`config.mk`:
```
export PLATFORM = ihp-sg13g2
export DESIGN_NAME = alu_multicycle_rv32i_flat
export DESIGN_NICKNAME = d
export VERILOG_FILES = /design/src/rtl/alu_multicycle_rv32i_if.sv /design/src/rtl/alu_multicycle_rv32i.sv /design/src/flat_wrapper.sv
export SDC_FILE = /design/constraint.sdc
export NUM_CORES = 1
export LEC_CHECK = 0
export ABC_CLOCK_PERIOD_IN_PS = 8800
export BUFFER_PORTS_ARGS = -buffer_cell sg13g2_buf_2
export CAP_MARGIN = 20
export CORE_MARGIN = 18
export CORE_UTILIZATION = 24
export DETAILED_ROUTE_END_ITERATION = 6
export PLACE_DENSITY = 0.47
export SYNTH_ARGS = -nofsm -noshare
export SYNTH_HDL_FRONTEND = slang
export SYNTH_SLANG_ARGS = --single-unit
```
`constraint.sdc`:
```
create_clock -name clk -period 8.8 [get_ports clk]
set_input_delay 0.88 -clock clk [delete_from_list [all_inputs] [get_ports clk]]
set_output_delay 0.88 -clock clk [all_outputs]
set_load 0.01 [all_outputs]
```
`src/rtl/alu_multicycle_rv32i_if.sv`:
```
// Handshake bus between the ALU decoder/issue stage and the execution ALU.
// The master presents operations and consumes results; the slave is the ALU.
interface alu_multicycle_rv32i_if #(
    parameter int WIDTH = 32
);
    logic             in_valid;
    logic             in_ready;
    logic [3:0]       ALU_op;
    logic [WIDTH-1:0] A;
    logic [WIDTH-1:0] B;
    logic             out_valid;
    logic             out_ready;
    logic [WIDTH-1:0] result;
    logic             zero;

    modport master (
        output in_valid, ALU_op, A, B, out_ready,
        input  in_ready, out_valid, result, zero
    );

    modport slave (
        input  in_valid, ALU_op, A, B, out_ready,
        output in_ready, out_valid, result, zero
    );
endinterface

```
`src/rtl/alu_multicycle_rv32i.sv`:
```
// RV32I/M execution ALU. Base operations finish in one cycle.
// mul uses an iterative shift-add datapath.
// div/mod use an iterative restoring divider on magnitudes, followed by a sign fix-up cycle.
module alu_multicycle_rv32i #(
    parameter int WIDTH = 32
) (
    input logic                   clk,
    input logic                   rst,
    alu_multicycle_rv32i_if.slave bus
);
    localparam int CW = $clog2(WIDTH);

    localparam logic [2:0] S_IDLE = 3'd0;
    localparam logic [2:0] S_MUL  = 3'd1;
    localparam logic [2:0] S_DIV  = 3'd2;
    localparam logic [2:0] S_FIX  = 3'd3;
    localparam logic [2:0] S_DONE = 3'd4;

    logic [2:0]       state;
    logic [CW-1:0]    count;
    logic [WIDTH-1:0] result_q;
    logic [WIDTH-1:0] mcand;
    logic [WIDTH-1:0] mplier;
    logic [WIDTH-1:0] acc;
    logic [WIDTH-1:0] quo;
    logic [WIDTH-1:0] rem;
    logic [WIDTH-1:0] divisor;
    logic             q_neg;
    logic             r_neg;
    logic             is_mod;

    logic             accept;
    logic             last_step;
    logic [CW-1:0]    shamt;
    logic [WIDTH-1:0] simple_result;
    logic [WIDTH-1:0] a_abs;
    logic [WIDTH-1:0] b_abs;
    logic             div_by_zero;
    logic             div_overflow;
    logic [WIDTH-1:0] acc_next;
    logic [WIDTH:0]   trial;
    logic [WIDTH:0]   diff;

    assign bus.in_ready  = (state == S_IDLE) || (state == S_DONE && bus.out_ready);
    assign bus.out_valid = (state == S_DONE);
    assign bus.result    = result_q;
    assign bus.zero      = (result_q == '0);

    assign accept       = bus.in_valid && bus.in_ready;
    assign last_step    = (count == CW'(WIDTH - 1));
    assign shamt        = bus.B[CW-1:0];
    assign a_abs        = bus.A[WIDTH-1] ? -bus.A : bus.A;
    assign b_abs        = bus.B[WIDTH-1] ? -bus.B : bus.B;
    assign div_by_zero  = (bus.B == '0);
    assign div_overflow = (bus.A == {1'b1, {(WIDTH-1){1'b0}}}) && (bus.B == '1);
    assign acc_next     = mplier[0] ? (acc + mcand) : acc;
    assign trial        = {rem, quo[WIDTH-1]};
    assign diff         = trial - {1'b0, divisor};

    // Single-cycle results for ops 0-12, written straight into the result register on accept
    always_comb begin
        simple_result = '0;
        case (bus.ALU_op)
            4'd0:    simple_result = bus.A + bus.B;
            4'd1:    simple_result = bus.A - bus.B;
            4'd2:    simple_result = bus.A ^ bus.B;
            4'd3:    simple_result = bus.A | bus.B;
            4'd4:    simple_result = bus.A & bus.B;
            4'd5:    simple_result = bus.A << shamt;
            4'd6:    simple_result = bus.A >> shamt;
            4'd7:    simple_result = $signed(bus.A) >>> shamt;
            4'd8:    simple_result = {{(WIDTH-1){1'b0}}, ($signed(bus.A) < $signed(bus.B))};
            4'd9:    simple_result = {{(WIDTH-1){1'b0}}, (bus.A < bus.B)};
            4'd11:   simple_result = bus.B;
            4'd12:   simple_result = bus.A;
            default: simple_result = '0;
        endcase
    end

    // Control FSM and iterative datapath; accepts only happen in IDLE/DONE so they never collide with iteration
    always_ff @(posedge clk) begin
        if (rst) begin
            state    <= S_IDLE;
            count    <= '0;
            result_q <= '0;
            mcand    <= '0;
            mplier   <= '0;
            acc      <= '0;
            quo      <= '0;
            rem      <= '0;
            divisor  <= '0;
            q_neg    <= 1'b0;
            r_neg    <= 1'b0;
            is_mod   <= 1'b0;
        end else begin
            case (state)
                S_MUL: begin
                    acc    <= acc_next;
                    mcand  <= mcand << 1;
                    mplier <= mplier >> 1;
                    count  <= count + 1'b1;
                    if (last_step) begin
                        result_q <= acc_next;
                        state    <= S_DONE;
                    end
                end
                S_DIV: begin
                    if (!diff[WIDTH]) begin
                        rem <= diff[WIDTH-1:0];
                        quo <= {quo[WIDTH-2:0], 1'b1};
                    end else begin
                        rem <= trial[WIDTH-1:0];
                        quo <= {quo[WIDTH-2:0], 1'b0};
                    end
                    count <= count + 1'b1;
                    if (last_step) begin
                        state <= S_FIX;
                    end
                end
                S_FIX: begin
                    if (is_mod) begin
                        result_q <= r_neg ? -rem : rem;
                    end else begin
                        result_q <= q_neg ? -quo : quo;
                    end
                    state <= S_DONE;
                end
                default: ;
            endcase

            if (accept) begin
                case (bus.ALU_op)
                    4'd13: begin
                        mcand  <= bus.A;
                        mplier <= bus.B;
                        acc    <= '0;
                        count  <= '0;
                        state  <= S_MUL;
                    end
                    4'd14, 4'd15: begin
                        if (div_by_zero) begin
                            result_q <= (bus.ALU_op == 4'd14) ? '1 : bus.A;
                            state    <= S_DONE;
                        end else if (div_overflow) begin
                            result_q <= (bus.ALU_op == 4'd14) ? bus.A : '0;
                            state    <= S_DONE;
                        end else begin
                            quo     <= a_abs;
                            divisor <= b_abs;
                            rem     <= '0;
                            q_neg   <= bus.A[WIDTH-1] ^ bus.B[WIDTH-1];
                            r_neg   <= bus.A[WIDTH-1];
                            is_mod  <= (bus.ALU_op == 4'd15);
                            count   <= '0;
                            state   <= S_DIV;
                        end
                    end
                    default: begin
                        result_q <= simple_result;
                        state    <= S_DONE;
                    end
                endcase
            end else if (state == S_DONE && bus.out_ready) begin
                state <= S_IDLE;
            end
        end
    end
endmodule
```
`src/flat_wrapper.sv`:
```
// flat-port wrapper written by rule: the top's interface ports become plain ports
module alu_multicycle_rv32i_flat 
#(
    parameter int WIDTH = 32
)
  (clk, rst, bus_in_valid, bus_ALU_op, bus_A, bus_B, bus_out_ready, bus_in_ready, bus_out_valid, bus_result, bus_zero);
  alu_multicycle_rv32i_if #(.WIDTH(WIDTH)) bus_i ();
  input logic clk;
  input logic rst;
  input wire logic [$bits(bus_i.in_valid)-1:0] bus_in_valid;
  input wire logic [$bits(bus_i.ALU_op)-1:0] bus_ALU_op;
  input wire logic [$bits(bus_i.A)-1:0] bus_A;
  input wire logic [$bits(bus_i.B)-1:0] bus_B;
  input wire logic [$bits(bus_i.out_ready)-1:0] bus_out_ready;
  output wire logic [$bits(bus_i.in_ready)-1:0] bus_in_ready;
  output wire logic [$bits(bus_i.out_valid)-1:0] bus_out_valid;
  output wire logic [$bits(bus_i.result)-1:0] bus_result;
  output wire logic [$bits(bus_i.zero)-1:0] bus_zero;
  assign bus_i.in_valid = bus_in_valid;
  assign bus_i.ALU_op = bus_ALU_op;
  assign bus_i.A = bus_A;
  assign bus_i.B = bus_B;
  assign bus_i.out_ready = bus_out_ready;
  assign bus_in_ready = bus_i.in_ready;
  assign bus_out_valid = bus_i.out_valid;
  assign bus_result = bus_i.result;
  assign bus_zero = bus_i.zero;
  alu_multicycle_rv32i #(.WIDTH(WIDTH)) u_core (.clk(clk), .rst(rst), .bus(bus_i));
endmodule
```
`ihp-sg13g2_excerpts/config.mk`:
```
# Excerpt of ihp-sg13g2/config.mk
# The design's config.mk overrides what is set with ?=.
export DONT_USE_CELLS += \
sg13g2_lgcp_1 \
sg13g2_sighold \
sg13g2_slgcp_1 \
sg13g2_dfrbp_2
export CORE_MARGIN ?= 17.5
export PLACE_DENSITY ?= 0.65
export MIN_ROUTING_LAYER    ?= Metal2
export MAX_ROUTING_LAYER    ?= Metal5
```
`ihp-sg13g2_excerpts/tech.lef`:
```
# Excerpt of ihp-sg13g2/lef/sg13g2_tech.lef
LAYER Metal1
  TYPE ROUTING ;
  DIRECTION HORIZONTAL ;
  PITCH 0.42 ;
  WIDTH 0.16 ;
END Metal1
LAYER Metal2
  TYPE ROUTING ;
  DIRECTION VERTICAL ;
  PITCH 0.48 ;
  WIDTH 0.20 ;
END Metal2
LAYER Metal3
  TYPE ROUTING ;
  DIRECTION HORIZONTAL ;
  PITCH 0.42 ;
  WIDTH 0.20 ;
END Metal3
LAYER Metal4
  TYPE ROUTING ;
  DIRECTION VERTICAL ;
  PITCH 0.48 ;
  WIDTH 0.20 ;
END Metal4
LAYER Metal5
  TYPE ROUTING ;
  DIRECTION HORIZONTAL ;
  PITCH 0.42 ;
  WIDTH 0.20 ;
END Metal5
# Excerpt of ihp-sg13g2/lef/sg13g2_stdcell.lef
SITE CoreSite
  CLASS CORE ;
  SIZE 0.48 BY 3.78 ;
END CoreSite
```
`ihp-sg13g2_excerpts/setRC.tcl`:
```
# Excerpt of ihp-sg13g2/setRC.tcl
# kohm/um and pF/um, for estimates until the routed wires are extracted.
set_layer_rc -layer Metal2 -resistance 2.53519E-03 -capacitance 1.69121E-04
set_layer_rc -layer Metal3 -resistance 1.54329E-03 -capacitance 1.82832E-04
set_layer_rc -layer Metal4 -resistance 6.31424E-04 -capacitance 1.66454E-04
set_layer_rc -layer Metal5 -resistance 6.84051E-04 -capacitance 8.57431E-05
set_wire_rc -signal -resistance 2.07259E-03 -capacitance 1.73072E-04
set_wire_rc -clock -resistance 2.48603E-03 -capacitance 1.44812E-04
```
`ihp-sg13g2_excerpts/cells.lib`:
```
/* Parts of the Liberty data used for synthesis and timing (excerpt, values as in the source).
   Cells: for some kinds of gate, the type with the most total area after synthesis (run 1). It also
   covers part of the worst setup path after synthesis (run 1). Some of that path's arcs have their
   delay table, with only the index points near the path's slews and loads. Everything else is left
   out. */
/* ihp-sg13g2/lib/sg13g2_stdcell_typ_1p20V_25C.lib */
library (sg13g2_stdcell_typ_1p20V_25C) {
  delay_model : table_lookup;
  capacitive_load_unit (1,pf);
  leakage_power_unit : "1pW";
  time_unit : "1ns";
  voltage_unit : "1V";
  input_threshold_pct_fall : 50;
  input_threshold_pct_rise : 50;
  nom_temperature : 25;
  nom_voltage : 1.2;
  output_threshold_pct_fall : 50;
  output_threshold_pct_rise : 50;
  slew_lower_threshold_pct_fall : 20;
  slew_lower_threshold_pct_rise : 20;
  slew_upper_threshold_pct_fall : 80;
  slew_upper_threshold_pct_rise : 80;
  operating_conditions (sg13g2_stdcell_typ_1p20V_25C) {
    process : 1;
    temperature : 25;
    voltage : 1.2;
  }
  lu_table_template (TIMING_DELAY_7x7ds1) {
    variable_1 : input_net_transition;
    variable_2 : total_output_net_capacitance;
  }
  cell (sg13g2_and3_1) {
    area : 12.7008;
    pin (X) {
      direction : "output";
      function : "(A*B*C)";
      timing () {
        related_pin : "B";
        timing_sense : positive_unate;
        timing_type : combinational;
        cell_fall (TIMING_DELAY_7x7ds1) {
          index_1 ("0.0186, 0.0966, 0.174");
          index_2 ("0.001, 0.0234");
          values ( \
            "0.0656577, 0.1233", \
            "0.102498, 0.161188", \
            "0.126763, 0.187159" \
          );
        }
      }
    }
    pin (A) {
      direction : "input";
      capacitance : 0.00253572;
      rise_capacitance : 0.0025286;
      fall_capacitance : 0.00254283;
    }
    pin (B) {
      direction : "input";
      capacitance : 0.00251441;
      rise_capacitance : 0.00255653;
      fall_capacitance : 0.00247229;
    }
    pin (C) {
      direction : "input";
      capacitance : 0.00252248;
      rise_capacitance : 0.00257661;
      fall_capacitance : 0.00246835;
    }
  }
  cell (sg13g2_buf_1) {
    area : 7.2576;
    cell_leakage_power : 110.317;
    pin (X) {
      direction : "output";
      function : "A";
    }
    pin (A) {
      direction : "input";
      capacitance : 0.00226339;
      rise_capacitance : 0.00229273;
      fall_capacitance : 0.00223405;
    }
  }
  cell (sg13g2_buf_4) {
    area : 14.5152;
    pin (X) {
      direction : "output";
      function : "A";
      timing () {
        related_pin : "A";
        timing_sense : positive_unate;
        timing_type : combinational;
        cell_fall (TIMING_DELAY_7x7ds1) {
          index_1 ("0.0186, 0.0966");
          index_2 ("0.001, 0.0936");
          values ( \
            "0.0624446, 0.126646", \
            "0.0998451, 0.165055" \
          );
        }
      }
    }
    pin (A) {
      direction : "input";
      capacitance : 0.00370215;
      rise_capacitance : 0.0038592;
      fall_capacitance : 0.00354511;
    }
  }
  cell (sg13g2_dfrbpq_1) {
    area : 48.9888;
    cell_leakage_power : 510.516;
    pin (Q) {
      direction : "output";
      function : "IQ";
    }
    pin (CLK) {
      direction : "input";
      capacitance : 0.00276968;
      rise_capacitance : 0.00296935;
      fall_capacitance : 0.00253673;
    }
    pin (D) {
      direction : "input";
      capacitance : 0.00141962;
      rise_capacitance : 0.00140953;
      fall_capacitance : 0.00142972;
    }
    pin (RESET_B) {
      direction : "input";
      capacitance : 0.00508666;
      rise_capacitance : 0.00509659;
      fall_capacitance : 0.00507838;
    }
    ff (IQ,IQN) {
      clear : "RESET_B'";
      clocked_on : "CLK";
      next_state : "D";
    }
  }
  cell (sg13g2_nand2_1) {
    area : 7.2576;
    cell_leakage_power : 81.2456;
    pin (Y) {
      direction : "output";
      function : "!(A*B)";
    }
    pin (A) {
      direction : "input";
      capacitance : 0.00288593;
      rise_capacitance : 0.00292764;
      fall_capacitance : 0.00284422;
    }
    pin (B) {
      direction : "input";
      capacitance : 0.00297812;
      rise_capacitance : 0.00309603;
      fall_capacitance : 0.0028602;
    }
  }
  cell (sg13g2_nand4_1) {
    area : 10.8864;
    pin (Y) {
      direction : "output";
      function : "!(A*B*C*D)";
      timing () {
        related_pin : "B";
        timing_sense : negative_unate;
        timing_type : combinational;
        cell_fall (TIMING_DELAY_7x7ds1) {
          index_1 ("0.0186, 0.0966");
          index_2 ("0.001, 0.0234");
          values ( \
            "0.0712232, 0.249198", \
            "0.0971045, 0.281225" \
          );
        }
      }
    }
    pin (A) {
      direction : "input";
      capacitance : 0.00287103;
      rise_capacitance : 0.00290247;
      fall_capacitance : 0.00283958;
    }
    pin (B) {
      direction : "input";
      capacitance : 0.00301034;
      rise_capacitance : 0.00310698;
      fall_capacitance : 0.00291369;
    }
    pin (C) {
      direction : "input";
      capacitance : 0.00302907;
      rise_capacitance : 0.00313842;
      fall_capacitance : 0.00291972;
    }
    pin (D) {
      direction : "input";
      capacitance : 0.00299934;
      rise_capacitance : 0.00312127;
      fall_capacitance : 0.00287742;
    }
  }
  cell (sg13g2_nor2_1) {
    area : 7.2576;
    cell_leakage_power : 82.9235;
    pin (Y) {
      direction : "output";
      function : "!(A+B)";
    }
    pin (A) {
      direction : "input";
      capacitance : 0.00304068;
      rise_capacitance : 0.00301218;
      fall_capacitance : 0.00306918;
    }
    pin (B) {
      direction : "input";
      capacitance : 0.00291906;
      rise_capacitance : 0.00299277;
      fall_capacitance : 0.00284534;
    }
  }
  cell (sg13g2_nor2b_1) {
    area : 9.072;
    pin (Y) {
      direction : "output";
      function : "!(A+!B_N)";
      timing () {
        related_pin : "B_N";
        timing_sense : positive_unate;
        timing_type : combinational;
        cell_fall (TIMING_DELAY_7x7ds1) {
          index_1 ("0.0186, 0.0966");
          index_2 ("0.001, 0.0234, 0.039");
          values ( \
            "0.0589287, 0.112919, 0.147915", \
            "0.0923238, 0.147495, 0.182569" \
          );
        }
      }
    }
    pin (A) {
      direction : "input";
      capacitance : 0.00292348;
      rise_capacitance : 0.00299738;
      fall_capacitance : 0.00284958;
    }
    pin (B_N) {
      direction : "input";
      capacitance : 0.00226593;
      rise_capacitance : 0.00229613;
      fall_capacitance : 0.00223574;
    }
  }
  cell (sg13g2_o21ai_1) {
    area : 9.072;
    cell_leakage_power : 126.64;
    pin (Y) {
      direction : "output";
      function : "!((A1+A2)*B1)";
    }
    pin (A1) {
      direction : "input";
      capacitance : 0.00337155;
      rise_capacitance : 0.00346418;
      fall_capacitance : 0.00327892;
    }
    pin (A2) {
      direction : "input";
      capacitance : 0.0033406;
      rise_capacitance : 0.00352754;
      fall_capacitance : 0.00315366;
    }
    pin (B1) {
      direction : "input";
      capacitance : 0.00320963;
      rise_capacitance : 0.00329962;
      fall_capacitance : 0.00311964;
    }
  }
}
```
After elaboration in Yosys (flattened, before gate mapping)

Cells that the tools add are included.

Bitwise operators: 6
$lt $le $gt $ge: 2
Shifts and indexed selects: 3
Eq/ne operators: 23
$add $sub $neg: 9
Reduce and logical (&&, ||, !) cells: 13
Muxes and demuxes: 49

Operators with widths:

| cell                 | number |
|---|---|
| $mux 32              | 32 |
| $pmux 32 s12         | 1 |
| $neg 32->32          | 4 |
| $pmux 32 s2          | 2 |
| $add 32x32->32       | 2 |
| $eq 32x32->1 const B | 2 |
| $logic_not 32->1     | 2 |
| $lt 32x32->1         | 2 |
| $sub 33x32->33       | 1 |
| $and 32x32->32       | 1 |
| $or 32x32->32        | 1 |
| $shl 32x5->32        | 1 |
| $shr 32x5->32        | 1 |
| $sshr 32x5->32       | 1 |
| $sub 32x32->32       | 1 |
| $xor 32x32->32       | 1 |
| $eq 4x4->1 const B   | 7 |
| $mux 5               | 4 |
| $mux 3               | 6 |
| $eq 4x3->1 const B   | 4 |
| $pmux 5 s2           | 1 |
| $pmux 3 s3           | 1 |
| $eq 4x2->1 const B   | 2 |
| $ne 4x1->1 const B   | 2 |
| other kinds (18)     | 23 |

Bits in registers: 235
Bits of input ports: 72
Word-level logic and storage cells: 117

Depth between registers and ports, before layout

Gate-level depths: netlist (run 1).

Depth in word-level cells: 8
Depth in mapped cells: 27

Worst setup path after synthesis (run 1)

OpenSTA, ideal clock, no wires.

Kind: in2reg
Start: in bus_A[1]
End: reg u_core.result_q[31] (netlist: u_core.bus.result[31])
Setup slack: 4,969 ps
Library setup time: 133 ps
Cell stages on the path: 27
Arrival: 3,698 ps
Path through: buf_4 -> or4_1 -> buf_4 -> nor4_2 -> nand3_1 -> buf_2 -> or4_1 -> buf_4 -> or4_1 -> buf_4 -> nor4_2 -> nand3b_1 -> buf_4 -> or4_1 -> buf_4 -> nor4_2 -> and4_1 -> buf_2 -> nand3b_1 -> a21oi_2 -> nand2b_2 -> buf_8 -> nor2b_1 -> buf_4 -> and3_1 -> a22oi_1 -> nand4_1

Longest elaborated chain between the ends: 6

RTL lines:

| item                                                                   | RTL line                    | RTL |
|---|---|---|
| start, declared                                                        | flat_wrapper.sv:12          | `input wire logic [$bits(bus_i.A)-1:0] bus_A;` |
| parallel branches: the longest is 4 deep, another holds $sub 32x32->32 | --                          |  |
| $pmux 32 s2 *                                                          | alu_multicycle_rv32i.sv:132 | `case (bus.ALU_op)` |
| $mux 32 *                                                              | alu_multicycle_rv32i.sv:131 | `if (accept) begin` |
| end signal, assigned                                                   | alu_multicycle_rv32i.sv:142 | `result_q <= (bus.ALU_op == 4'd14) ? '1 : bus.A;` |
| end signal, assigned                                                   | alu_multicycle_rv32i.sv:145 | `result_q <= (bus.ALU_op == 4'd14) ? bus.A : '0;` |
| end signal, assigned                                                   | alu_multicycle_rv32i.sv:159 | `result_q <= simple_result;` |
| end, declared                                                          | alu_multicycle_rv32i.sv:21  | `logic [WIDTH-1:0] result_q;` |

Every way passes the cells marked *.
A chain may end at the register's enable or synchronous reset.

Worst setup path after layout (run 1)

Start: in bus_B[3]
End: reg u_core.quo[0]

Longest elaborated chain between the ends: 6

RTL lines:

| item                 | RTL line                    | RTL |
|---|---|---|
| start, declared      | flat_wrapper.sv:13          | `input wire logic [$bits(bus_i.B)-1:0] bus_B;` |
| $eq 32x32->1         | alu_multicycle_rv32i.sv:55  | `assign div_overflow = (bus.A == {1'b1, {(WIDTH-1){1'b0}}}) && (bus.B == '1);` |
| $logic_and 1x1->1    | alu_multicycle_rv32i.sv:55  |  |
| $mux 32              | alu_multicycle_rv32i.sv:144 | `end else if (div_overflow) begin` |
| $mux 32 *            | alu_multicycle_rv32i.sv:141 | `if (div_by_zero) begin` |
| $mux 32 *            | alu_multicycle_rv32i.sv:132 |  |
| $mux 32 *            | alu_multicycle_rv32i.sv:131 |  |
| end signal, assigned | alu_multicycle_rv32i.sv:110 | `quo <= {quo[WIDTH-2:0], 1'b1};` |
| end signal, assigned | alu_multicycle_rv32i.sv:113 | `quo <= {quo[WIDTH-2:0], 1'b0};` |
| end signal, assigned | alu_multicycle_rv32i.sv:148 | `quo <= a_abs;` |
| end, declared        | alu_multicycle_rv32i.sv:25  | `logic [WIDTH-1:0] quo;` |

Every way passes the cells marked *; elsewhere a longest branch is shown, timed or not.

The excerpt's cells in the synthesized netlist (run 1)

Instances and area:

| cell type        | number | area of all instances (µm²) |
|---|---|---|
| dfrbpq_1         | 235    | 11,512.4 |
| nand2_1          | 557    | 4,042.5 |
| o21ai_1          | 429    | 3,891.9 |
| buf_1            | 468    | 3,396.6 |
| nor2_1           | 445    | 3,229.6 |
| nor2b_1          | 70     | 635.0 |
| nand4_1          | 53     | 577.0 |
| buf_4            | 26     | 377.4 |
| and3_1           | 11     | 139.7 |
| other types (31) | 1,653  | 18,948.1 |
| all cells        | 3,947  | 46,750.1 |

Cell delays on the worst setup path before layout (run 1)

OpenSTA, ideal clock, no wires.

Kind: in2reg
Input arrival: 0.8800 ns

Arc by arc:

| cell type     | timing arc | edge in and out | slew at the input (ns) | fanout | load (pF) | cell delay (ns) |
|---|---|---|---|---|---|---|
| buf_4         | A->X       | fall->fall      | 0.0000                 | 4      | 0.0097    | 0.0595 |
| or4_1         | A->X       | fall->fall      | 0.0221                 | 1      | 0.0036    | 0.1974 |
| buf_4         | A->X       | fall->fall      | 0.0438                 | 4      | 0.0138    | 0.0835 |
| nor4_2        | C->Y       | fall->rise      | 0.0266                 | 3      | 0.0092    | 0.1432 |
| nand3_1       | B->Y       | rise->fall      | 0.1402                 | 1      | 0.0026    | 0.0996 |
| buf_2         | A->X       | fall->fall      | 0.0611                 | 4      | 0.0111    | 0.0946 |
| or4_1         | D->X       | fall->fall      | 0.0317                 | 1      | 0.0036    | 0.1549 |
| buf_4         | A->X       | fall->fall      | 0.0439                 | 4      | 0.0105    | 0.0812 |
| or4_1         | D->X       | fall->fall      | 0.0242                 | 1      | 0.0036    | 0.1524 |
| buf_4         | A->X       | fall->fall      | 0.0438                 | 4      | 0.0142    | 0.0837 |
| nor4_2        | D->Y       | fall->rise      | 0.0268                 | 3      | 0.0092    | 0.1144 |
| nand3b_1      | B->Y       | rise->fall      | 0.1419                 | 1      | 0.0036    | 0.1084 |
| (+3 left out) | --         | --              | --                     | --     | --        | -- |
| nor4_2        | C->Y       | fall->rise      | 0.0268                 | 3      | 0.0084    | 0.1388 |
| and4_1        | A->X       | rise->rise      | 0.1341                 | 1      | 0.0027    | 0.1620 |
| buf_2         | A->X       | rise->rise      | 0.0395                 | 3      | 0.0084    | 0.0774 |
| nand3b_1      | A_N->Y     | rise->rise      | 0.0300                 | 1      | 0.0062    | 0.0748 |
| a21oi_2       | A2->Y      | rise->fall      | 0.0536                 | 3      | 0.0078    | 0.0684 |
| nand2b_2      | A_N->Y     | fall->fall      | 0.0533                 | 1      | 0.0084    | 0.1181 |
| buf_8         | A->X       | fall->fall      | 0.0426                 | 7      | 0.0190    | 0.0808 |
| nor2b_1       | B_N->Y     | fall->fall      | 0.0235                 | 1      | 0.0036    | 0.0672 |
| buf_4         | A->X       | fall->fall      | 0.0255                 | 10     | 0.0285    | 0.0849 |
| and3_1        | B->X       | fall->fall      | 0.0366                 | 1      | 0.0029    | 0.0791 |
| a22oi_1       | B1->Y      | fall->rise      | 0.0229                 | 1      | 0.0031    | 0.0712 |
| nand4_1       | B->Y       | rise->fall      | 0.0685                 | 1      | 0.0014    | 0.0913 |

Arrival: 3.6976 ns
Required time: 8.6666 ns
Setup slack: 4.9690 ns

==> results of run 1 <==
## worst register-to-register path, stage by stage, from the launching register on
cell and delay, ns:
dfrbpq_1 0.26, nand2b_1 0.14, a221oi_1 0.10, o21ai_1 0.17, a21oi_1 0.13, o21ai_1 0.18, a21oi_1 0.17, o21ai_1 0.46
a221oi_1 0.22, or3_1 0.22, a221oi_1 0.38, nor4_1 0.12, or4_1 0.29, a21o_1 0.15, o21ai_1 0.18, nand3_1 0.22
buf_1 0.18, buf_1 0.19, o21ai_1 0.12, nor2b_1 0.13
## logic make-up after synthesis
kind of cell	Yosys count
AOI/OAI and AO/OA	1038
xor gates and xnor gates	335
buffers and inverters	651
DFF	235
muxes	114
other	1
and+or+nand+nor	1573
## cell usage in the layout (no fill, tap or decap), types with 24 or more instances in the layout
cell type    n
a21o_1      48
a21oi_1    347
a221oi_1    77
a22oi_1    136
and2_1      51
buf_1      379
buf_16      41
buf_2      106
dfrbpq_1   235
inv_1      111
mux2_1     111
nand2_1    557
nand2b_1    78
nand3_1     73
nand4_1     53
nor2_1     445
nor2b_1     70
nor3_1      75
nor4_1      32
o21ai_1    429
or2_1       54
or4_1       24
tiehi      235
xnor2_1    214
xor2_1     121
## how the worst max path moves through the flow
stage	startpoint	end	slack, ns
2_1_floorplan	bus_A[1]	u_core.bus.result[31]$_SDFF_PP0_	4.97
3_3_place_gp	bus_B[3]	u_core.quo[0]$_SDFF_PP0_	4.14
3_5_place_dp	bus_B[3]	u_core.quo[0]$_SDFF_PP0_	4.01
4_1_cts	bus_B[3]	u_core.quo[0]$_SDFF_PP0_	4.34
5_1_grt	bus_A[1]	u_core.quo[0]$_SDFF_PP0_	4.05
6_report	bus_B[3]	u_core.quo[0]$_SDFF_PP0_	4.19
## stage by stage
stage	setup slack [ns]	instance area, um2	power (uW)	util (%)	cells
final	4.19	49800	3240	25.7	4172
after detailed placement	4.01	47900	2180	24.8	4128
after CTS	4.34	49800	3240	25.7	4171
after global placement	4.14	47900	2180	24.8	4128
after floorplan	4.97	48500	1970	-	4181
after global routing	4.05	49800	3360	25.7	4172
## sequential cells by signal, summed over array words and instances, names as in the netlist
register,flops
u_core.acc,32
u_core.bus.result,32
u_core.count,5
u_core.divisor,32
u_core.is_mod,1
u_core.mcand,32
u_core.mplier,32
u_core.q_neg,1
u_core.quo,32
u_core.r_neg,1
u_core.rem,32
u_core.state,3
## power groups by stage
stage	clock (uW)	combinational, uW	sequential [uW]
2_1_floorplan	0	472	1500
3_3_place_gp	0	656	1520
3_5_place_dp	0	656	1520
4_1_cts	1070	658	1510
5_1_grt	1110	731	1510
6_report	1060	668	1510
## routing by layer
metal / part of all wire (%) / global-route usage, % / vias up
Metal1: - / - / 13627
Metal2: 47 / 19.3 / 12969
Metal3: 48 / 14.9 / 922
Metal4: 5.0 / 0.442 / 29
Metal5: 0.10 / 0 / -
## final cells by class
cell class              instances  area share, %
multi-input cells            3060           60.9
flip-flops and latches        235           23.1
repair buffers                485           7.46
clock buffers                  42           3.78
tie cells                     235           3.43
inverters                     113           1.24
clock inverters                 1         0.0146
diodes                          1         0.0109
==> flow_summary_export.csv, run 1 <==
group,metric,value,unit
yosys,yosys.area_share.simple,28.0,%
clock_network,htreeDepth,3,
worst_setup_path,critPathCaptureType,"flop",
yosys,synth.most_common_cell,"nand2_1",
worst_setup_path,timing.rr.start,"u_core.quo[31]$_SDFF_PP0_",
timing,worst_pin_slew,0.870,ns
routing,wl_metal2,72600,um
floorplanning,rows,116,
finish,final_nets,4241,
grt,grt_max_degree,9,
clock_network,clock-sinks,235,
power_and_ir_drop,sw_frac_of_total,25.6,%
worst_setup_path,path_cells,"buf_2 > or4_1 > or4_1 > nor4_2 > nand4_1 > nor4_2 > and4_1 > nand3_1 > or3_1 > nor3_2 > nor2b_2 > nor3_1 > nor2b_1 > buf_1 > nor2_1 > buf_1 > buf_1 > a22oi_1 > o21ai_1 > nor2b_1",
grt,grt_util_all_layers,8.56,%
clock_network,cts_root_buf,"buf_16",
floorplanning,die_h,477,um
worst_setup_path,arrival,4.75,ns
routing,drcViolationCount,0,
clock_network,cts_hold_buffers,0,
routing,wl_metal3,74900,um
worst_setup_path,cpMaxStageDelayCell,"or4_1",
power_and_ir_drop,p_leak,9.07,uW
floorplanning,io_pins,107,
yosys,synth_compound_area_share,21.9,%
placed_design,gp_congestion,0.535,
worst_setup_path,reg2reg_setup_slack,4.64,ns
power_and_ir_drop,power_frac_comb,20.6,%
timing,finalSetupViolCount,0,
floorplanning,dieArea,228000,um2
clock_network,path_clk_slew,0.02,ns
timing,slew_violations,0,
routing,postRouteAntennaNets,0,
timing,rsz0062_at_grt,"no",
worst_setup_path,path_class,"input port to flop",
power_and_ir_drop,clkPwrFrac,32.8,%
hold_path,whs_path_depth,2,
hold_path,hp-class,"flop to flop",
worst_setup_path,crit_family,"simple AND/OR/NAND/NOR gates",
clock_network,cts_max_path_buffers,3,
clock_network,post-cts-setup-buffers,0,
finish,drive_above_1_share,4.12,%
placed_design,place_hpwl,131000,um
worst_setup_path,worstPathRequired,8.94,ns
routing,route.vias.total,27547,
yosys,avgSynthCellArea,11.8,um2
yosys,synth_comb_area_leader,"simple AND/OR/NAND/NOR gates",
yosys,synth_top_area_share,24.6,%
clock_network,insertion_delay,0.28,ns
finish,nFillCells,13798,
routing,drt_pass1_iterations,7,
yosys,synth_largest_area_cell,"dfrbpq_1",
finish,multi_input_area,30300,um2
finish,area_growth,6.47,%
worst_setup_path,crit_top_cell,"buf_1",
floorplanning,die_x,477,um
timing,setup_tns,0,ns
routing,dr_wl_metal4,7840,um
routing,drt_iter0_drc,1973,
timing,period_share,52.3,%
hold_path,min_from,"u_core.rem[29]$_SDFF_PP0_",
yosys,synth.cell_area,46800,um2
yosys,synth_xor_area_share,10.4,%
yosys,synth_cell_types,40,
clock_network,post_cts_resized,0,
run_status,run_status,"completed",
power_and_ir_drop,seq_power_share,46.6,%
clock_network,cts_tree,"built",
grt,grt_pass1_vias,26748,
timing,fin_crit,4.61,ns
finish,seqCellArea,11500,um2
yosys,yosys_warnings,1,
job,drv_cap,0,
yosys,synth_seq_cells,235,
yosys,synth_mux_area_share,4.55,%
worst_setup_path,cp_max_fo,8,
worst_setup_path,rr_worst_depth,19,
power_and_ir_drop,p_sw,831,uW
hold_path,min_to,"u_core.rem[29]$_SDFF_PP0_",
yosys,ys.flop_type,"dfrbpq_1",
worst_setup_path,critPathBufInv,4,
routing,via_per_inst,6.60,
timing,hold_viol_final,0,
placed_design,io_buffers,106,
power_and_ir_drop,p_per_area,65.1,nW/um2
floorplanning,core-area,193000,um2
timing,holdWs,0.291,ns
grt,grt_pass1_wl,218000,um
worst_setup_path,cpPeakStageDelay,0.33,ns
clock_network,cts_made_buffers,39,
yosys,synthCells,3947,
timing,max_freq,217,MHz
power_and_ir_drop,peakVddDrop,0.00263,V
grt,antenna_found_initial,3,
grt,overflow,0,
timing,slew_headroom,65.3,%
yosys,synth-seq-area-share,24.6,%
yosys,synthTopCellsByArea,"dfrbpq_1 (25%), nand2_1 (8.6%), o21ai_1 (8.3%), buf_1 (7.3%), nor2_1 (6.9%)",
timing,drv_fanout,0,
yosys,synthTopCellsByCount,"nand2_1 (557), buf_1 (468), nor2_1 (445), o21ai_1 (429), a21oi_1 (347)",
timing,fin_worst_skew,0.00679,ns
routing,routedWlPerCell,37.3,um
floorplanning,taps,0,
worst_setup_path,timing.rr.end,"u_core.quo[0]$_SDFF_PP0_",
routing,totalWireLength,156000,um
power_and_ir_drop,internal_power,2400,uW
floorplanning,start_util,24.2,%
worst_setup_path,cp-start-kind,"input port",
worst_setup_path,cp.depth,20,
Note: power is estimated with default switching activity, not from simulation.
==> run 2: changes to the inputs <==
--- a/config.mk
+++ b/config.mk
@@ -5,7 +5,7 @@
 export SDC_FILE = /design/constraint.sdc
 export NUM_CORES = 1
 export LEC_CHECK = 0
-export ABC_CLOCK_PERIOD_IN_PS = 8800
+export ABC_CLOCK_PERIOD_IN_PS = 4600
 export BUFFER_PORTS_ARGS = -buffer_cell sg13g2_buf_2
 export CAP_MARGIN = 20
 export CORE_MARGIN = 18
==> constraint.sdc (replaced) <==
create_clock -name clk -period 4.6 [get_ports clk]
set_input_delay 0.46 -clock clk [delete_from_list [all_inputs] [get_ports clk]]
set_output_delay 0.46 -clock clk [all_outputs]
set_load 0.01 [all_outputs]
==> run 2 against run 1 <==
  * Utilization is essentially flat
  * Design area is essentially flat
  * Critical path depth shrank 1
  * Non-clock buffer count grew 5
  * Hold slack lost 0.011 ns
  * Sequential cell count is the same
  * Largest power group unchanged
==> flow_summary_export.csv, run 2 (synthesis results as in run 1) <==
group,metric,value,unit
worst_setup_path,cp_max_fo,8,
worst_setup_path,rr_worst_depth,18,
routing,route.vias.total,27425,
worst_setup_path,reg2reg_setup_slack,0.65,ns
routing,drcViolationCount,0,
power_and_ir_drop,p_per_area,125,nW/um2
floorplanning,rows,116,
grt,antenna_found_initial,2,
placed_design,dp.cells,4133,
finish,area_growth,6.54,%
routing,wl_metal3,78500,um
routing,via_per_inst,6.57,
grt,grt_pass1_wl,221000,um
worst_setup_path,arrival,4.15,ns
finish,final_nets,4246,
worst_setup_path,cp-start-kind,"input port",
floorplanning,io_pins,107,
placed_design,io_buffers,106,
timing,slew_headroom,64.0,%
placed_design,place_hpwl,132000,um
worst_setup_path,timing.rr.end,"u_core.rem[23]$_SDFF_PP0_",
timing,drv_fanout,0,
finish,antenna_cells,0,
routing,wl_metal2,71700,um
clock_network,cts_root_buf,"buf_16",
routing,routedWlPerCell,37.8,um
finish,nFillCells,13764,
floorplanning,start_util,24.2,%
timing,fin_ws,0.599,ns
timing,setup_tns,0,ns
clock_network,cts_hold_buffers,0,
timing,slew_violations,0,
power_and_ir_drop,p_leak,9.08,uW
floorplanning,core-area,193000,um2
hold_path,whs_path_depth,2,
timing,period_share,87.0,%
timing,fin_crit,4.00,ns
routing,totalWireLength,158000,um
grt,grt_max_degree,9,
clock_network,clock-sinks,235,
clock_network,insertion_delay,0.28,ns
worst_setup_path,timing.rr.start,"u_core.rem[1]$_SDFF_PP0_",
finish,mostFrequentLayoutCells,"nand2_1 (557), nor2_1 (445), o21ai_1 (429), buf_1 (382), a21oi_1 (347)",
routing,postRouteAntennaNets,0,
timing,finalSetupViolCount,0,
hold_path,min_to,"u_core.rem[29]$_SDFF_PP0_",
finish,layout_commonest_cell,"nand2_1",
finish,drive_above_1_share,4.17,%
worst_setup_path,critPathCaptureType,"flop",
worst_setup_path,path_class,"input port to flop",
power_and_ir_drop,peakVddDrop,0.0138,V
clock_network,cts_tree,"built",
floorplanning,die_h,477,um
timing,max_freq,250,MHz
grt,grt_util_all_layers,8.70,%
timing,hold_viol_final,0,
floorplanning,dieArea,228000,um2
clock_network,cts_made_buffers,39,
clock_network,post_cts_resized,0,
job,drv_cap,0,
grt,overflow,0,
clock_network,htreeDepth,3,
placed_design,postPlaceCellArea,47900,um2
timing,fin_worst_skew,0.00738,ns
finish,fin_cells,4176,
worst_setup_path,worstPathRequired,4.75,ns
routing,drt_iter0_drc,1915,
hold_path,min_from,"u_core.rem[29]$_SDFF_PP0_",
placed_design,pre_cts_ws,0.373,ns
hold_path,hp-class,"flop to flop",
floorplanning,die_x,477,um
finish,stdcell_area,49800,um2
clock_network,cts_max_path_buffers,3,
timing,rsz0062_at_grt,"no",
floorplanning,taps,0,
timing,worst_pin_slew,0.902,ns
clock_network,path_clk_slew,0.03,ns
clock_network,post-cts-setup-buffers,0,
run_status,run_status,"completed",
routing,drt_pass1_iterations,5,
grt,grt_pass1_vias,26918,
placed_design,gp_congestion,0.540,
routing,dr_wl_metal4,6960,um
-- run 2: cell count changes in the layout (fill, tap and decap cells not counted), sizes merged --
cell | before | now
antennanp | 1 | 0
buf | 527 | 532
-- run 2: worst max path at each step --
stage | start | endpoint | slack (ns) | depth (start not counted)
4_1_cts | u_core.rem[1]$_SDFF_PP0_ | u_core.rem[23]$_SDFF_PP0_ | 0.66 | 18
3_3_place_gp | bus_A[1] | u_core.bus.result[31]$_SDFF_PP0_ | 0.48 | 19
3_5_place_dp | bus_A[0] | u_core.rem[27]$_SDFF_PP0_ | 0.37 | 17
5_1_grt | u_core.rem[1]$_SDFF_PP0_ | u_core.rem[23]$_SDFF_PP0_ | 0.31 | 18
2_1_floorplan | bus_A[1] | u_core.bus.result[31]$_SDFF_PP0_ | 1.19 | 27
6_report | bus_A[1] | u_core.bus.result[30]$_SDFF_PP0_ | 0.60 | 19
-- run 2: per-layer routing --
metal / GRT usage (%) / up-vias / part of all wire (%)
Metal1: - / 13632 / -
Metal2: 18.9 / 12895 / 45
Metal3: 15.7 / 869 / 50
Metal4: 0.355 / 29 / 4.4
Metal5: 0.0738 / - / 0.34
-- run 2: power by group --
group / switching [uW] / internal [uW]
registers: 54.1 / 2840
clock network: 729 / 1310
logic: 838 / 446
-- run 2: worst max-delay path, cell delays in order --
cell	delay [ns]
buf_2	0.08
buf_1	0.26
nor2b_2	0.20
o21ai_1	0.20
a221oi_1	0.21
nor4_1	0.11
nor4_2	0.36
nor4_1	0.16
nor4_2	0.25
nand2_2	0.16
a221oi_1	0.28
nor4_1	0.12
or4_1	0.29
o21ai_1	0.18
a21oi_1	0.10
o21ai_1	0.16
xor2_1	0.10
a221oi_1	0.34
o21ai_1	0.11
-- run 2: layout make-up --
cell class	instances	area [um2]	area share, %
inverters	113	619	1.24
tie cells	235	1710	3.42
clock inverters	1	7.26	0.0146
flip-flops and latches	235	11500	23.1
multi-input cells	3060	30300	60.9
repair buffers	490	3750	7.53
clock buffers	42	1880	3.78
-- run 2: per-stage QoR --
stage	utilization, %	hold WS, ns	power [uW]
after global routing	25.8	0.298	6450
after CTS	25.8	0.283	6220
after detailed placement	24.8	0.276	4170
after floorplan	-	0.282	3780
final	25.8	0.280	6230
after global placement	24.8	0.271	4180
==> run 3: changes to the inputs <==
--- a/config.mk
+++ b/config.mk
@@ -6,12 +6,12 @@
 export NUM_CORES = 1
 export LEC_CHECK = 0
 export ABC_CLOCK_PERIOD_IN_PS = 4600
-export BUFFER_PORTS_ARGS = -buffer_cell sg13g2_buf_2
+export BUFFER_PORTS_ARGS = -buffer_cell sg13g2_buf_4
 export CAP_MARGIN = 20
 export CORE_MARGIN = 18
 export CORE_UTILIZATION = 24
 export DETAILED_ROUTE_END_ITERATION = 6
-export PLACE_DENSITY = 0.47
+export PLACE_DENSITY = 0.4
 export SYNTH_ARGS = -nofsm -noshare
 export SYNTH_HDL_FRONTEND = slang
 export SYNTH_SLANG_ARGS = --single-unit
==> run 3 against run 2 <==
  * Sequential share of layout area decreased by 0.30 points
  * Utilization is 0.34 points higher
  * Power grew 0.72%
  * Clock skew increased by 0.0045 ns
  * Fmax up 2.6%
  * Largest power group unchanged
==> flow_summary_export.csv, run 3 (synthesis results as in run 1) <==
group,metric,value,unit
run_status,run_status,"completed",
finish,drive_above_1_share,4.32,%
clock_network,clock-sinks,235,
clock_network,cts_tree,"built",
worst_setup_path,reg2reg_setup_slack,0.76,ns
routing,route.vias.total,27209,
timing,fin_ws,0.700,ns
worst_setup_path,critPathCaptureType,"flop",
worst_setup_path,arrival,4.04,ns
routing,drt_pass1_iterations,5,
hold_path,hp-class,"flop to flop",
finish,layout_commonest_cell,"nand2_1",
finish,antenna_cells,0,
routing,drt_iter0_drc,1636,
clock_network,cts_hold_buffers,0,
clock_network,post_cts_resized,0,
placed_design,io_buffers,106,
worst_setup_path,cp-start-kind,"input port",
floorplanning,start_util,24.2,%
clock_network,insertion_delay,0.28,ns
floorplanning,die_x,477,um
timing,period_share,84.8,%
timing,rsz0062_at_grt,"no",
power_and_ir_drop,p_leak,9.03,uW
routing,totalWireLength,165000,um
timing,max_freq,256,MHz
routing,via_per_inst,6.50,
timing,hold_viol_final,0,
clock_network,path_clk_slew,0.03,ns
routing,routedWlPerCell,39.4,um
worst_setup_path,crit_start,"bus_A[1]",
routing,postRouteAntennaNets,0,
floorplanning,die_h,477,um
power_and_ir_drop,p_per_area,124,nW/um2
floorplanning,io_pins,107,
timing,worst_pin_slew,0.742,ns
placed_design,gp_congestion,0.506,
timing,drv_fanout,0,
worst_setup_path,endpoint,"u_core.bus.result[31]$_SDFF_PP0_",
timing,slew_violations,0,
floorplanning,taps,0,
clock_network,htreeDepth,3,
clock_network,cts_root_buf,"buf_16",
placed_design,place_hpwl,140000,um
finish,final_nets,4255,
timing,fin_worst_skew,0.0119,ns
grt,grt_util_all_layers,9.08,%
job,drv_cap,0,
grt,overflow,0,
floorplanning,core-area,193000,um2
finish,mostFrequentLayoutCells,"nand2_1 (557), nor2_1 (445), o21ai_1 (429), buf_1 (384), a21oi_1 (347)",
clock_network,post-cts-setup-buffers,0,
worst_setup_path,worstPathRequired,4.74,ns
floorplanning,rows,116,
worst_setup_path,rr_worst_depth,18,
placed_design,pre_cts_ws,0.402,ns
grt,grt_max_degree,9,
grt,grt_pass1_vias,27335,
timing,finalSetupViolCount,0,
floorplanning,dieArea,228000,um2
power_and_ir_drop,peakVddDrop,0.00485,V
clock_network,cts_made_buffers,39,
worst_setup_path,cp_max_fo,7,
finish,area_growth,7.94,%
worst_setup_path,timing.rr.start,"u_core.quo[31]$_SDFF_PP0_",
worst_setup_path,path_class,"input port to flop",
timing,fin_crit,3.90,ns
grt,grt_pass1_wl,228000,um
clock_network,cts_max_path_buffers,3,
routing,drcViolationCount,0,
worst_setup_path,timing.rr.end,"u_core.rem[4]$_SDFF_PP0_",
timing,setup_tns,0,ns
timing,slew_headroom,70.4,%
grt,antenna_found_initial,1,
[run 3: worst min path at each step]
stage | from | to | slack (ns) | cells after the start
4_1_cts | bus_B[20] | u_core.mplier[20]$_SDFF_PP0_ | 0.29 | 3
5_1_grt | bus_B[20] | u_core.mplier[20]$_SDFF_PP0_ | 0.31 | 3
6_report | u_core.acc[29]$_SDFF_PP0_ | u_core.acc[29]$_SDFF_PP0_ | 0.33 | 2
3_3_place_gp | u_core.acc[29]$_SDFF_PP0_ | u_core.acc[29]$_SDFF_PP0_ | 0.32 | 2
3_5_place_dp | u_core.acc[29]$_SDFF_PP0_ | u_core.acc[29]$_SDFF_PP0_ | 0.32 | 2
2_1_floorplan | u_core.mplier[31]$_SDFF_PP0_ | u_core.mplier[31]$_SDFF_PP0_ | 0.28 | 2
[run 3: layout make-up]
class                           count  area [um2]
Clock buffer                       42        1880
Clock inverter                      1        7.26
Fill cell                       13853      143000
Inverter                          113         619
Multi-Input combinational cell   3060       30300
Sequential cell                   235       11500
Tie cell                          235        1710
Timing Repair Buffer              499        4410
[run 3: critical path, stage by stage]
cell,delay [ns]
buf_4,0.07
or4_1,0.30
nor4_2,0.33
nand3_1,0.25
or4_1,0.26
or4_1,0.24
nor4_2,0.19
nand3b_1,0.23
or4_1,0.28
nor4_2,0.19
and4_1,0.21
nand3b_1,0.13
a21oi_2,0.13
nand2b_2,0.18
nor2b_1,0.15
buf_1,0.14
and3_1,0.10
a22oi_1,0.08
nand4_1,0.11
[run 3: metrics by stage]
stage                     instance area, um2  hold WS [ns]  utilization [%]  cells  power [uW]
after floorplan                        48500         0.282                -   4181        3780
after global placement                 48600         0.319             25.1   4142        4240
after detailed placement               48600         0.322             25.1   4142        4230
after CTS                              50500         0.292             26.1   4185        6290
after global routing                   50500         0.305             26.1   4185        6520
final                                  50500         0.326             26.1   4185        6270
[run 3: where the power goes]
group          internal (uW)  switching, uW  total, uW
combinational            472            857       1330
sequential              2840           54.5       2890
clock                   1310            728       2050
total                   4620           1640       6270
[run 3: per-layer routing]
metal	share of wire (%)	routed length [um]	vias to the layer above	track usage, %
Metal2	46	76700	12851	19.8
Metal5	0.34	564	-	0.105
Metal3	50	81800	677	16.4
Metal4	3.6	5930	18	0.356
Metal1	-	-	13663	-
